==> config.mk <==
export PLATFORM = asap7
export DESIGN_NAME = car_bus_sequencer
export DESIGN_NICKNAME = d
export VERILOG_FILES = /design/src/rtl/car_bus_sequencer.sv
export SDC_FILE = /design/constraint.sdc
export NUM_CORES = 1
export LEC_CHECK = 0
export BUFFER_PORTS_ARGS = -buffer_cell BUFx2_ASAP7_75t_R
export CAP_MARGIN = 15
export CORE_UTILIZATION = 45
export CORNER = BC
export CTS_BUF_LIST = BUFx2_ASAP7_75t_R BUFx4_ASAP7_75t_R BUFx8_ASAP7_75t_R
export CTS_CLUSTER_DIAMETER = 30
export CTS_CLUSTER_SIZE = 40
export DETAILED_ROUTE_END_ITERATION = 6
export GPL_TIMING_DRIVEN = 0
export PLACE_DENSITY = 0.7
export SLEW_MARGIN = 10
export SYNTH_ARGS = -nofsm -noshare
export SYNTH_HDL_FRONTEND = slang
export SYNTH_SLANG_ARGS = --single-unit
==> constraint.sdc <==
# times in ps, capacitances in fF
create_clock -name clock_i -period 290 [get_ports clock_i]
set_input_delay 14.5 -clock clock_i [delete_from_list [all_inputs] [get_ports clock_i]]
set_output_delay 14.5 -clock clock_i [all_outputs]
set_load 2 [all_outputs]
==> src/rtl/car_bus_sequencer.sv <==
// car_bus_sequencer: arbitrates CAR address requests onto the Addr bus,
// applies the requester's post-inc/dec, and performs Xbus register copies.
// Optional build macro CAR_SEQ_FIXED_PRIO_EN selects fixed priority
// (pcra0 highest) instead of round-robin arbitration.
// Every output is a register loaded from the next-state decode, so the
// strobes for a state are visible exactly while that state is held.
module car_bus_sequencer #(
  parameter int ADDR_HOLD = 1
) (
  input  logic       clock_i,
  input  logic       clear_i,
  input  logic [4:0] req_i,
  input  logic [9:0] op_i,
  input  logic       xfer_req_i,
  input  logic [2:0] xfer_src_i,
  input  logic [2:0] xfer_dst_i,
  output logic       xfer_ack_o,
  output logic [4:0] gnt_o,
  output logic [4:0] addr_assert_n_o,
  output logic [4:0] xbus_assert_n_o,
  output logic [4:0] xbus_load_n_o,
  output logic [4:0] inc_o,
  output logic [4:0] dec_o,
  output logic       busy_o
);

  typedef enum logic [1:0] {IDLE, ADDR, POST, XFER} state_e;

  localparam logic [1:0] HOLD_M1 = 2'(ADDR_HOLD - 1);
  localparam logic [1:0] OP_INC  = 2'b01;
  localparam logic [1:0] OP_DEC  = 2'b10;

  state_e     state_q, state_d;
  logic [2:0] gidx_q, gidx_d;
  logic [1:0] op_q, op_d;
  logic [1:0] cnt_q, cnt_d;

  logic       ack_d, busy_d;
  logic [4:0] gnt_d, an_d, xa_d, xl_d, inc_d, dec_d;
  logic [4:0] gsel;
  logic [2:0] pick;
  logic       found;
  logic       xfer_ok;

`ifndef CAR_SEQ_FIXED_PRIO_EN
  logic [2:0] ptr_q, ptr_d;
  int         idx;

  // Round-robin pick: first requester at or after the pointer, wrapping 4->0.
  always_comb begin
    pick  = 3'd0;
    found = 1'b0;
    idx   = 0;
    for (int k = 0; k < 5; k++) begin
      idx = int'(ptr_q) + k;
      if (idx >= 5) idx = idx - 5;
      if (!found && req_i[idx]) begin
        pick  = 3'(idx);
        found = 1'b1;
      end
    end
  end
`else
  // Fixed-priority pick: lowest index wins.
  always_comb begin
    pick  = 3'd0;
    found = 1'b0;
    for (int k = 0; k < 5; k++) begin
      if (!found && req_i[k]) begin
        pick  = 3'(k);
        found = 1'b1;
      end
    end
  end
`endif

  assign xfer_ok = (xfer_src_i != xfer_dst_i) && (xfer_src_i <= 3'd4) && (xfer_dst_i <= 3'd4);

  // Next-state decode plus the output values that the next state implies.
  always_comb begin
    state_d = state_q;
    gidx_d  = gidx_q;
    op_d    = op_q;
    cnt_d   = cnt_q;
`ifndef CAR_SEQ_FIXED_PRIO_EN
    ptr_d   = ptr_q;
`endif
    ack_d   = 1'b0;
    xa_d    = 5'h1F;
    xl_d    = 5'h1F;
    case (state_q)
      IDLE: begin
        if (xfer_req_i) begin
          state_d = XFER;
          ack_d   = 1'b1;
          if (xfer_ok) begin
            xa_d = ~(5'b00001 << xfer_src_i);
            xl_d = ~(5'b00001 << xfer_dst_i);
          end
        end else if (found) begin
          state_d = ADDR;
          gidx_d  = pick;
          op_d    = 2'(op_i >> {pick, 1'b0});
          cnt_d   = HOLD_M1;
`ifndef CAR_SEQ_FIXED_PRIO_EN
          ptr_d   = (pick == 3'd4) ? 3'd0 : pick + 3'd1;
`endif
        end
      end
      ADDR: begin
        if (cnt_q == 2'd0)
          state_d = (op_q == OP_INC || op_q == OP_DEC) ? POST : IDLE;
        else
          cnt_d = cnt_q - 2'd1;
      end
      POST:    state_d = IDLE;
      XFER:    state_d = IDLE;
      default: state_d = IDLE;
    endcase

    gsel   = 5'b00001 << gidx_d;
    gnt_d  = (state_d == ADDR || state_d == POST) ? gsel : 5'h00;
    an_d   = (state_d == ADDR) ? ~gsel : 5'h1F;
    inc_d  = (state_d == POST && op_d == OP_INC) ? gsel : 5'h00;
    dec_d  = (state_d == POST && op_d == OP_DEC) ? gsel : 5'h00;
    busy_d = (state_d != IDLE);
  end

  // State and registered outputs; clear drops any operation in flight.
  always_ff @(posedge clock_i) begin
    if (clear_i) begin
      state_q         <= IDLE;
      gidx_q          <= 3'd0;
      op_q            <= 2'b00;
      cnt_q           <= 2'd0;
`ifndef CAR_SEQ_FIXED_PRIO_EN
      ptr_q           <= 3'd0;
`endif
      xfer_ack_o      <= 1'b0;
      gnt_o           <= 5'h00;
      addr_assert_n_o <= 5'h1F;
      xbus_assert_n_o <= 5'h1F;
      xbus_load_n_o   <= 5'h1F;
      inc_o           <= 5'h00;
      dec_o           <= 5'h00;
      busy_o          <= 1'b0;
    end else begin
      state_q         <= state_d;
      gidx_q          <= gidx_d;
      op_q            <= op_d;
      cnt_q           <= cnt_d;
`ifndef CAR_SEQ_FIXED_PRIO_EN
      ptr_q           <= ptr_d;
`endif
      xfer_ack_o      <= ack_d;
      gnt_o           <= gnt_d;
      addr_assert_n_o <= an_d;
      xbus_assert_n_o <= xa_d;
      xbus_load_n_o   <= xl_d;
      inc_o           <= inc_d;
      dec_o           <= dec_d;
      busy_o          <= busy_d;
    end
  end

endmodule

==> results of run 1 <==
-- cells by family (layout without fill, tap and decap cells) --
logic type / count (synthesis) / in the layout / synth area share [%]
flip-flops: 44 / 44 / 30.6
AND/OR/NAND/NOR: 121 / 121 / 27.7
XOR/XNOR: 8 / 8 / 3.06
buffers and inverters: 67 / 170 / 10.5
AO/OA/AOI/OAI: 95 / 95 / 28.1
-- state kept, by name, summed over array words and instances (netlist names), 2 cells and up --
name             cells
inc_o                5
gidx_q               3
cnt_q                2
dec_o                5
state_q              2
ptr_q                3
xbus_assert_n_o      5
op_q                 2
gnt_o                5
addr_assert_n_o      5
xbus_load_n_o        5
-- cells in the mapped netlist (all sizes together) (5+ instances only) --
library cell	instances
AND2	33
AND3	23
AND4	12
AO21	24
AO32	5
AOI21	9
AOI211	5
BUF	17
DFFHQN	44
INV	50
NAND2	16
NOR2	7
OA21	17
OA211	7
OAI21	7
OR2	7
OR3	15
XNOR2	7
-- worst max path at each step --
stage	endpoint	slack, ps	cells past startpoint
6_report	inc_o[1]	-31	13
3_3_place_gp	dec_o[2]	-40	11
4_1_cts	dec_o[4]	-29	13
3_5_place_dp	dec_o[2]	-40	12
5_1_grt	inc_o[1]	-38	14
2_1_floorplan	dec_o[3]	-21	13
-- per-layer routing --
metal  vias to the layer above  GRT usage (%)  routed length, um
M4                          39           1.54                 68
M7                           -              0                  0
M3                         170           16.4                434
M2                        1706           14.7                291
M1                        1371              -                  -
M5                           0           2.60                 37
M6                           0              0                  0
-- power by group --
part,total (mW),leakage (nW),internal (mW),switching [mW]
registers,0.307,6.65,0.286,0.0217
logic,1.22,30.1,0.635,0.589
clock network,0.114,0.435,0.0413,0.0725
-- layout make-up --
type | count | area [sq um] | area share, %
Buffer | 16 | 2.17 | 4.12
Timing Repair Buffer | 96 | 7.73 | 14.6
Sequential cell | 44 | 12.8 | 24.4
Clock inverter | 2 | 0.117 | 0.221
Multi-Input combinational cell | 224 | 25.0 | 47.4
Inverter | 50 | 2.29 | 4.34
Clock buffer | 6 | 0.539 | 1.02
Tap cell | 70 | 2.04 | 3.87
-- worst register-to-register path, stage delays in order, from the launching register on --
cell	delay [ps]
DFFHQNx2	55
INVx2	13
BUFx6f	17
BUFx12f	16
AO22x1	19
AO21x1	20
AOI21x1	15
AND5x2	36
AOI211x1	14
OA211x2	33
BUFx6f	17
AOI21x1	12
OA31x2	25
OA211x2	22
-- what timing repair did --
| action | CTS | global route |
|---|---|---|
| endpoints found under the setup margin | 28 | 29 |
| hold buffers | 7 | 1 |
| setup buffers | 18 | 12 |
| resized for setup | 3 | 11 |
| endpoints found under the hold margin | 13 | 1 |
| pin swaps | 14 | 16 |
| gates cloned | 1 | 3 |
==> run_results.csv, run 1 <==
group,metric,value,unit
synth,synth_warnings,1,
clocking,clock_path_buffers,2,
sta,maxSlewViolCount,0,
synth,ys_ff_latch,44,
setup_path,reg2reg_depth,13,
synth,yosys-top-cells-area,"DFFHQNx1 31%, AND2x2 6.1%, AO21x1 5.0%",
placement,dp_cells,459,
setup_path,cp.arrival,353,ps
placement,gp_congestion,0.563,
global_route,grt_pass1_vias,3116,
setup_path,r2r_setup_slack,-31,ps
routing,routed_wl,831,um
final_layout,area_growth,26.0,%
sta,fin_ws,-30.7,ps
setup_path,cpPeakStageDelay,55,ps
sta,whs,1.39,ps
setup_path,timing.rr.end,"inc_o[1]",
sta,hold_viol_final,0,
synth,synthesis.nets,359,
pwr,p_leak,37.2,nW
die,ios,56,
routing,avgViaCountPerCell,6.47,
clocking,insertion_delay,40,ps
setup_path,worstPathRequired,322,ps
min_path,hp-class,"primary input to flop",
final_layout,diodes,0,
synth,synthesis.area,41.9,sq um
final_layout,layout_commonest_cell,"BUFx2",
placement,place_area,48.0,sq um
min_path,hold_depth,4,
sta,slew_headroom,83.7,%
final_layout,drive_gt1_share,50.0,%
routing,antenna_left,0,
setup_path,critPathBufInv,4,
clocking,cts_buffers,5,
sta,final-setup-viol-count,26,
pwr,ir_worst_vdd,7.70,mV
global_route,grt_usage,7.33,%
final_layout,final_util,58.1,%
synth,synth_top_area_cell,"DFFHQNx1",
die,dieArea,136,sq um
final_layout,final_nets,461,
placement,hpwlAfterDp,611,um
setup_path,startpoint_type,"flop",
die,die_h,11.6,um
routing,detail_route.wl_per_cell,1.64,um
setup_path,cp-startpoint,"ptr_q[2]",
outcome,failed_checks,"negative setup slack",
sta,post-route-period-util,111,%
setup_path,cp_cell_sequence,"INVx2 -> BUFx6f -> BUFx12f -> AO22x1 -> AO21x1 -> AOI21x1 -> AND5x2 -> AOI211x1 -> OA211x2 -> BUFx6f -> AOI21x1 -> OA31x2 -> OA211x2",
clocking,root_buffer,"BUFx2",
global_route,grt-ovfl-total,0,
setup_path,r2r_start,"ptr_q[2]",
placement,dp_worst_setup_slack,-40.5,ps
clocking,htreeDepth,2,
synth,syn_inst,335,
die,start_util,46.1,%
synth,synthFlopType,"DFFHQNx1",
clocking,path_clk_slew,29,ps
setup_path,worstSetupEndpointType,"flop",
pwr,powerDensity,31200,mW/mm^2
final_layout,final_cell_mix,"70 x BUFx2, 47 x INVx1, 43 x DFFHQNx1",
placement,io_buffers,54,
setup_path,critPathKind,"flop to flop",
global_route,grt_max_degree,14,
final_layout,fin_cells,508,
routing,drtIter0Drc,80,
final_layout,fin_area,52.8,sq um
outcome,status,"finished with violations",
die,core,90.8,sq um
sta,fmax,3.12,GHz
clocking,cts.sinks,44,
sta,rsz0062_at_grt,"yes",
setup_path,critPathMaxFanout,8,
sta,fin_tns_setup,-570,ps
synth,yosysTopAreaCellShare,30.6,%
sta,worst_pin_slew,52.3,ps
die,rows,35,
synth,async_flop_share,0,%
clocking,cts_tree,"built",
setup_path,cp_top_family,"compound AO/OA/AOI/OAI gates",
run,drv_cap,0,
synth,synth_area_per_cell,0.125,sq um
sta,min_period,321,ps
min_path,min_to,"cnt_q[1]",
sta,fin_skew,4.30,ps
synth,synth_seq_area_share,30.6,%
routing,vias,3286,
min_path,worst_hold_startpoint,"clear_i",
routing,drt-pass1-iter-count,3,
global_route,grt_first_pass_wirelength,1.34,mm
routing,drc,0,
pwr,power.total,1.65,mW
final_layout,fill_cells,480,
setup_path,crit_slowest_cell,"DFFHQNx2",
synth,synth_cell_types,46,
die,chipWidth,11.6,um
No activity file was read; power rests on OpenSTA's default activity.
==> inputs of run 2 (changes only) <==
Settings changed: TNS_END_PERCENT set to 20.
==> run 2 against run 1 <==
Effect of this change: the flow still finishes with violations (negative setup slack); final cell count down 0.98%; sequential share of layout area up 0.36 points; final area down 1.5%; non-clock buffer count down 5; hold slack about the same; flip-flop and latch count unchanged; die area unchanged; clock power down 8%; utilization down 0.85 points; critical path depth unchanged; power down 3.6%; largest cell class unchanged.
==> run_results.csv, run 2 (same netlist as run 1, synthesis figures left out) <==
group,metric,value,unit
setup_path,critPathMaxFanout,8,
final_layout,final_util,57.2,%
final_layout,drive_gt1_share,49.0,%
clocking,cts_buffers,5,
die,die_h,11.6,um
die,start_util,46.1,%
die,dieArea,136,sq um
min_path,hold_depth,3,
sta,post-route-period-util,111,%
global_route,grt_usage,7.52,%
setup_path,cp.arrival,353,ps
setup_path,r2r_start,"ptr_q[1]",
sta,worst_pin_slew,58.2,ps
setup_path,crit_slowest_cell,"DFFHQNx1",
sta,hold_viol_final,0,
die,ios,56,
routing,antenna_left,0,
clocking,cts_tree,"built",
setup_path,cp_cell_sequence,"BUFx12 -> BUFx6f -> NOR2x2 -> AO32x1 -> OA31x2 -> OA21x2 -> AND5x2 -> AOI211x1 -> OA211x2 -> BUFx6f -> AOI21x1 -> OA31x2 -> OA211x2",
routing,drc,0,
sta,fmax,3.12,GHz
final_layout,multi_input_area,24.9,sq um
setup_path,worstPathRequired,322,ps
sta,fin_skew,4.46,ps
run,drv_cap,0,
pwr,p_leak,36.5,nW
global_route,grt_first_pass_wirelength,1.37,mm
die,rows,35,
sta,slew_headroom,81.8,%
setup_path,worstSetupEndpointType,"flop",
outcome,status,"finished with violations",
final_layout,layout_commonest_cell,"BUFx2",
final_layout,diodes,0,
clocking,path_clk_slew,29,ps
clocking,clock_path_buffers,2,
clocking,root_buffer,"BUFx2",
sta,final-setup-viol-count,28,
setup_path,startpoint_type,"flop",
final_layout,fin_area,52.0,sq um
placement,place_area,47.9,sq um
die,chipWidth,11.6,um
final_layout,final_nets,456,
setup_path,r2r_setup_slack,-31,ps
sta,fin_tns_setup,-561,ps
placement,gp_congestion,0.562,
placement,dp_worst_setup_slack,-41.6,ps
final_layout,final_cell_mix,"74 x BUFx2, 47 x INVx1, 43 x DFFHQNx1",
outcome,failed_checks,"negative setup slack",
sta,min_period,321,ps
setup_path,timing.rr.end,"inc_o[0]",
routing,avgViaCountPerCell,6.61,
min_path,hp-class,"primary input to flop",
global_route,grt_pass1_vias,3155,
die,core,90.8,sq um
routing,vias,3326,
pwr,ir_worst_vdd,6.92,mV
routing,drt-pass1-iter-count,3,
final_layout,area_growth,24.1,%
sta,maxSlewViolCount,0,
placement,io_buffers,54,
placement,dp_cells,459,
pwr,powerDensity,30500,mW/mm^2
sta,rsz0062_at_grt,"yes",
min_path,min_to,"xfer_ack_o",
routing,routed_wl,841,um
sta,fin_ws,-30.6,ps
pwr,power.total,1.59,mW
min_path,worst_hold_startpoint,"xfer_req_i",
sta,whs,1.39,ps
final_layout,fill_cells,486,
routing,drtIter0Drc,59,
global_route,grt-ovfl-total,0,
clocking,insertion_delay,41,ps
final_layout,regArea,12.8,sq um
setup_path,cpPeakStageDelay,42,ps
clocking,htreeDepth,2,
setup_path,critPathKind,"flop to flop",
placement,hpwlAfterDp,625,um
routing,detail_route.wl_per_cell,1.67,um
clocking,cts.sinks,44,
final_layout,fin_cells,503,
setup_path,reg2reg_depth,13,
global_route,grt_max_degree,15,
## run 2: cell types whose count changed in the layout (fill, tap and decap cells not counted), sizes merged
cell  before  now
BUF      118  112
INV       52   53
## run 2: worst max-delay path by stage
stage | from | to | slack [ps] | depth (start not counted)
floorplan | ptr_q[1] | dec_o[3] | -21 | 13
global placement | ptr_q[0] | dec_o[4] | -39 | 11
detailed placement | ptr_q[1] | dec_o[4] | -42 | 12
CTS | ptr_q[2] | inc_o[0] | -29 | 13
global route | ptr_q[2] | dec_o[4] | -40 | 13
finish | ptr_q[1] | inc_o[0] | -31 | 13
## run 2: power breakdown
group	internal, mW	switching (mW)
Sequential	0.286	0.0208
Combinational	0.596	0.579
Clock	0.0295	0.0757
## run 2: critical path, delay by kind of cell, from the launching register on
kind / cells / cell delay [ps]
AO/OA/AOI/OAI: 8 / 164
flip-flops: 1 / 42
buffers and inverters: 3 / 54
AND/OR/NAND/NOR: 2 / 48
## run 2: final cells by class
type                            instances  share of cell area, %
Multi-Input combinational cell        224                   47.8
Sequential cell                        44                   24.7
Timing Repair Buffer                   91                   13.9
Inverter                               50                   4.38
Buffer                                 16                   4.18
Tap cell                               70                   3.93
Clock buffer                            5                  0.701
Clock inverter                          3                  0.421
## run 2: routing by layer
layer / wire (um) / vias to the layer above / track usage, % / share of wire [%]
M6: 0 / 0 / 0 / 0
M7: 0 / - / 0 / 0
M2: 294 / 1738 / 14.9 / 35
M5: 42 / 0 / 2.85 / 5.0
M4: 64 / 42 / 1.74 / 7.6
M3: 440 / 185 / 16.8 / 52
M1: - / 1361 / - / -
## run 2: what timing repair did
| item | CTS | global route |
|---|---|---|
| gates resized for setup | 11 | 2 |
| setup buffers | 19 | 6 |
| endpoints found under the setup margin | 27 | 31 |
| hold buffers | 8 | 2 |
| pin swaps | 21 | 12 |
| gates cloned | 2 | 0 |
| endpoints found under the hold margin | 14 | 2 |
==> inputs of run 3 (changes only) <==
Settings changed: CORE_UTILIZATION 45 to 40, PLACE_DENSITY 0.7 to 0.62.
Clock period 290 ps to 295 ps, I/O delays scaled along.
==> run 3 against run 2 <==
Effect of this change: the run still ends with negative setup slack unresolved; critical endpoint is now dec_o[4]; via count decreased by 1.9%; die area increased by 10%; non-clock buffer count decreased by 1; worst setup slack improved by 5.4 ps; sequential power decreased by 2%; largest power group unchanged; flip-flop and latch count unchanged; wire length increased by 1.5%; first-iteration DRC count increased by 8.5%; final area increased by 0.65%; final cell count increased by 0.60%; highest routed layer unchanged.
==> run_results.csv, run 3 (same netlist as run 1, synthesis figures left out) <==
group,metric,value,unit
die,start_util,41.3,%
clocking,cts.sinks,44,
final_layout,area_growth,24.9,%
sta,slew_headroom,83.3,%
pwr,p_seq_share,18.9,%
pwr,p_clk_share,8.0,%
sta,fin_tns_setup,-407,ps
sta,fin_skew,2.81,ps
clocking,path_clk_slew,28,ps
final_layout,diodes,0,
die,ios,56,
final_layout,regArea,12.8,sq um
setup_path,critPathKind,"flop to flop",
clocking,insertion_delay,39,ps
setup_path,worstPathRequired,327,ps
sta,hold_viol_final,0,
routing,vias,3262,
routing,drc,0,
clocking,htreeDepth,2,
pwr,ir_worst_vdd,8.36,mV
placement,dp_cells,463,
outcome,failed_checks,"negative setup slack",
routing,drtIter0Drc,64,
sta,maxSlewViolCount,0,
placement,io_buffers,54,
sta,rsz0062_at_grt,"yes",
sta,final-setup-viol-count,25,
global_route,grt_max_degree,14,
routing,detail_route.wl_per_cell,1.69,um
placement,dp_worst_setup_slack,-35.7,ps
routing,drt-pass1-iter-count,2,
run,drv_cap,0,
final_layout,fin_cells,506,
pwr,power_switching_share,41.6,%
final_layout,layout_commonest_cell,"BUFx2",
pwr,switching_power,0.661,mW
final_layout,final_cell_mix,"70 x BUFx2, 47 x INVx1, 43 x DFFHQNx1",
sta,min_period,320,ps
setup_path,critPathMaxFanout,8,
clocking,root_buffer,"BUFx2",
placement,hpwlAfterDp,647,um
pwr,powerDensity,30400,mW/mm^2
die,die_h,12.2,um
min_path,hp-class,"primary input to flop",
sta,post-route-period-util,109,%
routing,avgViaCountPerCell,6.45,
sta,fin_ws,-25.2,ps
setup_path,cpPeakStageDelay,42,ps
clocking,cts_tree,"built",
setup_path,startpoint_type,"flop",
global_route,grt_pass1_vias,3117,
die,core,101,sq um
setup_path,cp_top_family,"simple AND/OR/NAND/NOR gates",
setup_path,crit_slowest_cell,"DFFHQNx1",
sta,fmax,3.12,GHz
setup_path,critPathBufInv,5,
pwr,p_comb_share,73.1,%
die,dieArea,150,sq um
pwr,p_leak,36.6,nW
global_route,grt_usage,6.93,%
die,rows,37,
clocking,clock_path_buffers,2,
routing,routed_wl,854,um
setup_path,worstSetupEndpointType,"flop",
global_route,grt-ovfl-total,0,
clocking,cts_buffers,5,
final_layout,drive_gt1_share,49.1,%
outcome,status,"finished with violations",
pwr,p_int,0.928,mW
setup_path,cp_cell_sequence,"BUFx12 -> INVx4 -> BUFx6f -> AND2x2 -> AO33x2 -> AO221x1 -> OR5x1 -> BUFx6f -> NAND2x2 -> BUFx6f -> OA31x2 -> AND4x1 -> AND3x2",
placement,gp_congestion,0.553,
setup_path,cp.arrival,352,ps
die,chipWidth,12.2,um
setup_path,crit_top_cell,"BUFx6f",
sta,worst_pin_slew,53.5,ps
final_layout,multi_input_area,24.9,sq um
final_layout,final_nets,455,
routing,antenna_left,0,
final_layout,fill_cells,563,
global_route,grt_first_pass_wirelength,1.37,mm
==> run 3: metal layers <==
| layer | up-vias | GRT usage, % | wire [um] | share of wire (%) |
|---|---|---|---|---|
| M6 | 0 | 0 | 0 | 0 |
| M3 | 175 | 15.3 | 439 | 51 |
| M1 | 1359 | - | - | - |
| M2 | 1685 | 14.2 | 312 | 37 |
| M5 | 0 | 2.52 | 40 | 4.7 |
| M4 | 43 | 1.42 | 61 | 7.1 |
| M7 | - | 0 | 0 | 0 |
==> run 3: through the flow <==
step	hold slack (ps)	instance area [sq um]	total power [mW]	utilization (%)
after global placement	30.8	48.0	1.31	47.4
final	1.17	52.3	1.59	51.6
after floorplan	17.3	41.9	1.20	-
after detailed placement	30.6	48.0	1.31	47.4
after global routing	0.435	52.3	1.64	51.6
after CTS	0.833	51.5	1.56	50.7
==> run 3: worst register-to-register path: stages, from the launching register on <==
cell and delay [ps]:
DFFHQNx1 42, BUFx12 22, INVx4 10, BUFx6f 14, AND2x2 15, AO33x2 32, AO221x1 28, OR5x1 34
BUFx6f 17, NAND2x2 13, BUFx6f 18, OA31x2 22, AND4x1 26, AND3x2 21
==> run 3: power by group through the flow <==
stage	combinational [mW]	clock [mW]	sequential, mW
after floorplan	0.893	0	0.308
after global placement	0.999	0	0.310
after detailed placement	1.00	0	0.310
after CTS	1.13	0.128	0.301
after global routing	1.21	0.134	0.302
final	1.16	0.126	0.301
==> run 3: cell type report <==
cell class / count / share of cell area, %
buffer: 16 / 4.15
multi-input combinational: 224 / 47.6
inverter: 50 / 4.35
timing repair buffer: 90 / 13.7
clock inverter: 1 / 0.139
tap: 74 / 4.12
sequential: 44 / 24.6
clock buffer: 7 / 1.37
==> run 3: repair_timing <==
action | in CTS | in global routing
pin swaps | 16 | 6
hold buffers | 8 | 0
cloned | 2 | 0
endpoints found under the setup margin | 24 | 26
setup buffers | 20 | 6
hold endpoints to repair | 12 | 0
resized for setup | 4 | 10
==> run 3: final timing paths <==
path / start / to / slack [ps] / cells after the start
max: ptr_q[1] / dec_o[4] / -25 / 13
min: xfer_req_i / xfer_ack_o / 1 / 3
max reg2reg: ptr_q[1] / dec_o[4] / -25 / 13
min reg2reg: cnt_q[1] / cnt_q[1] / 46 / 2
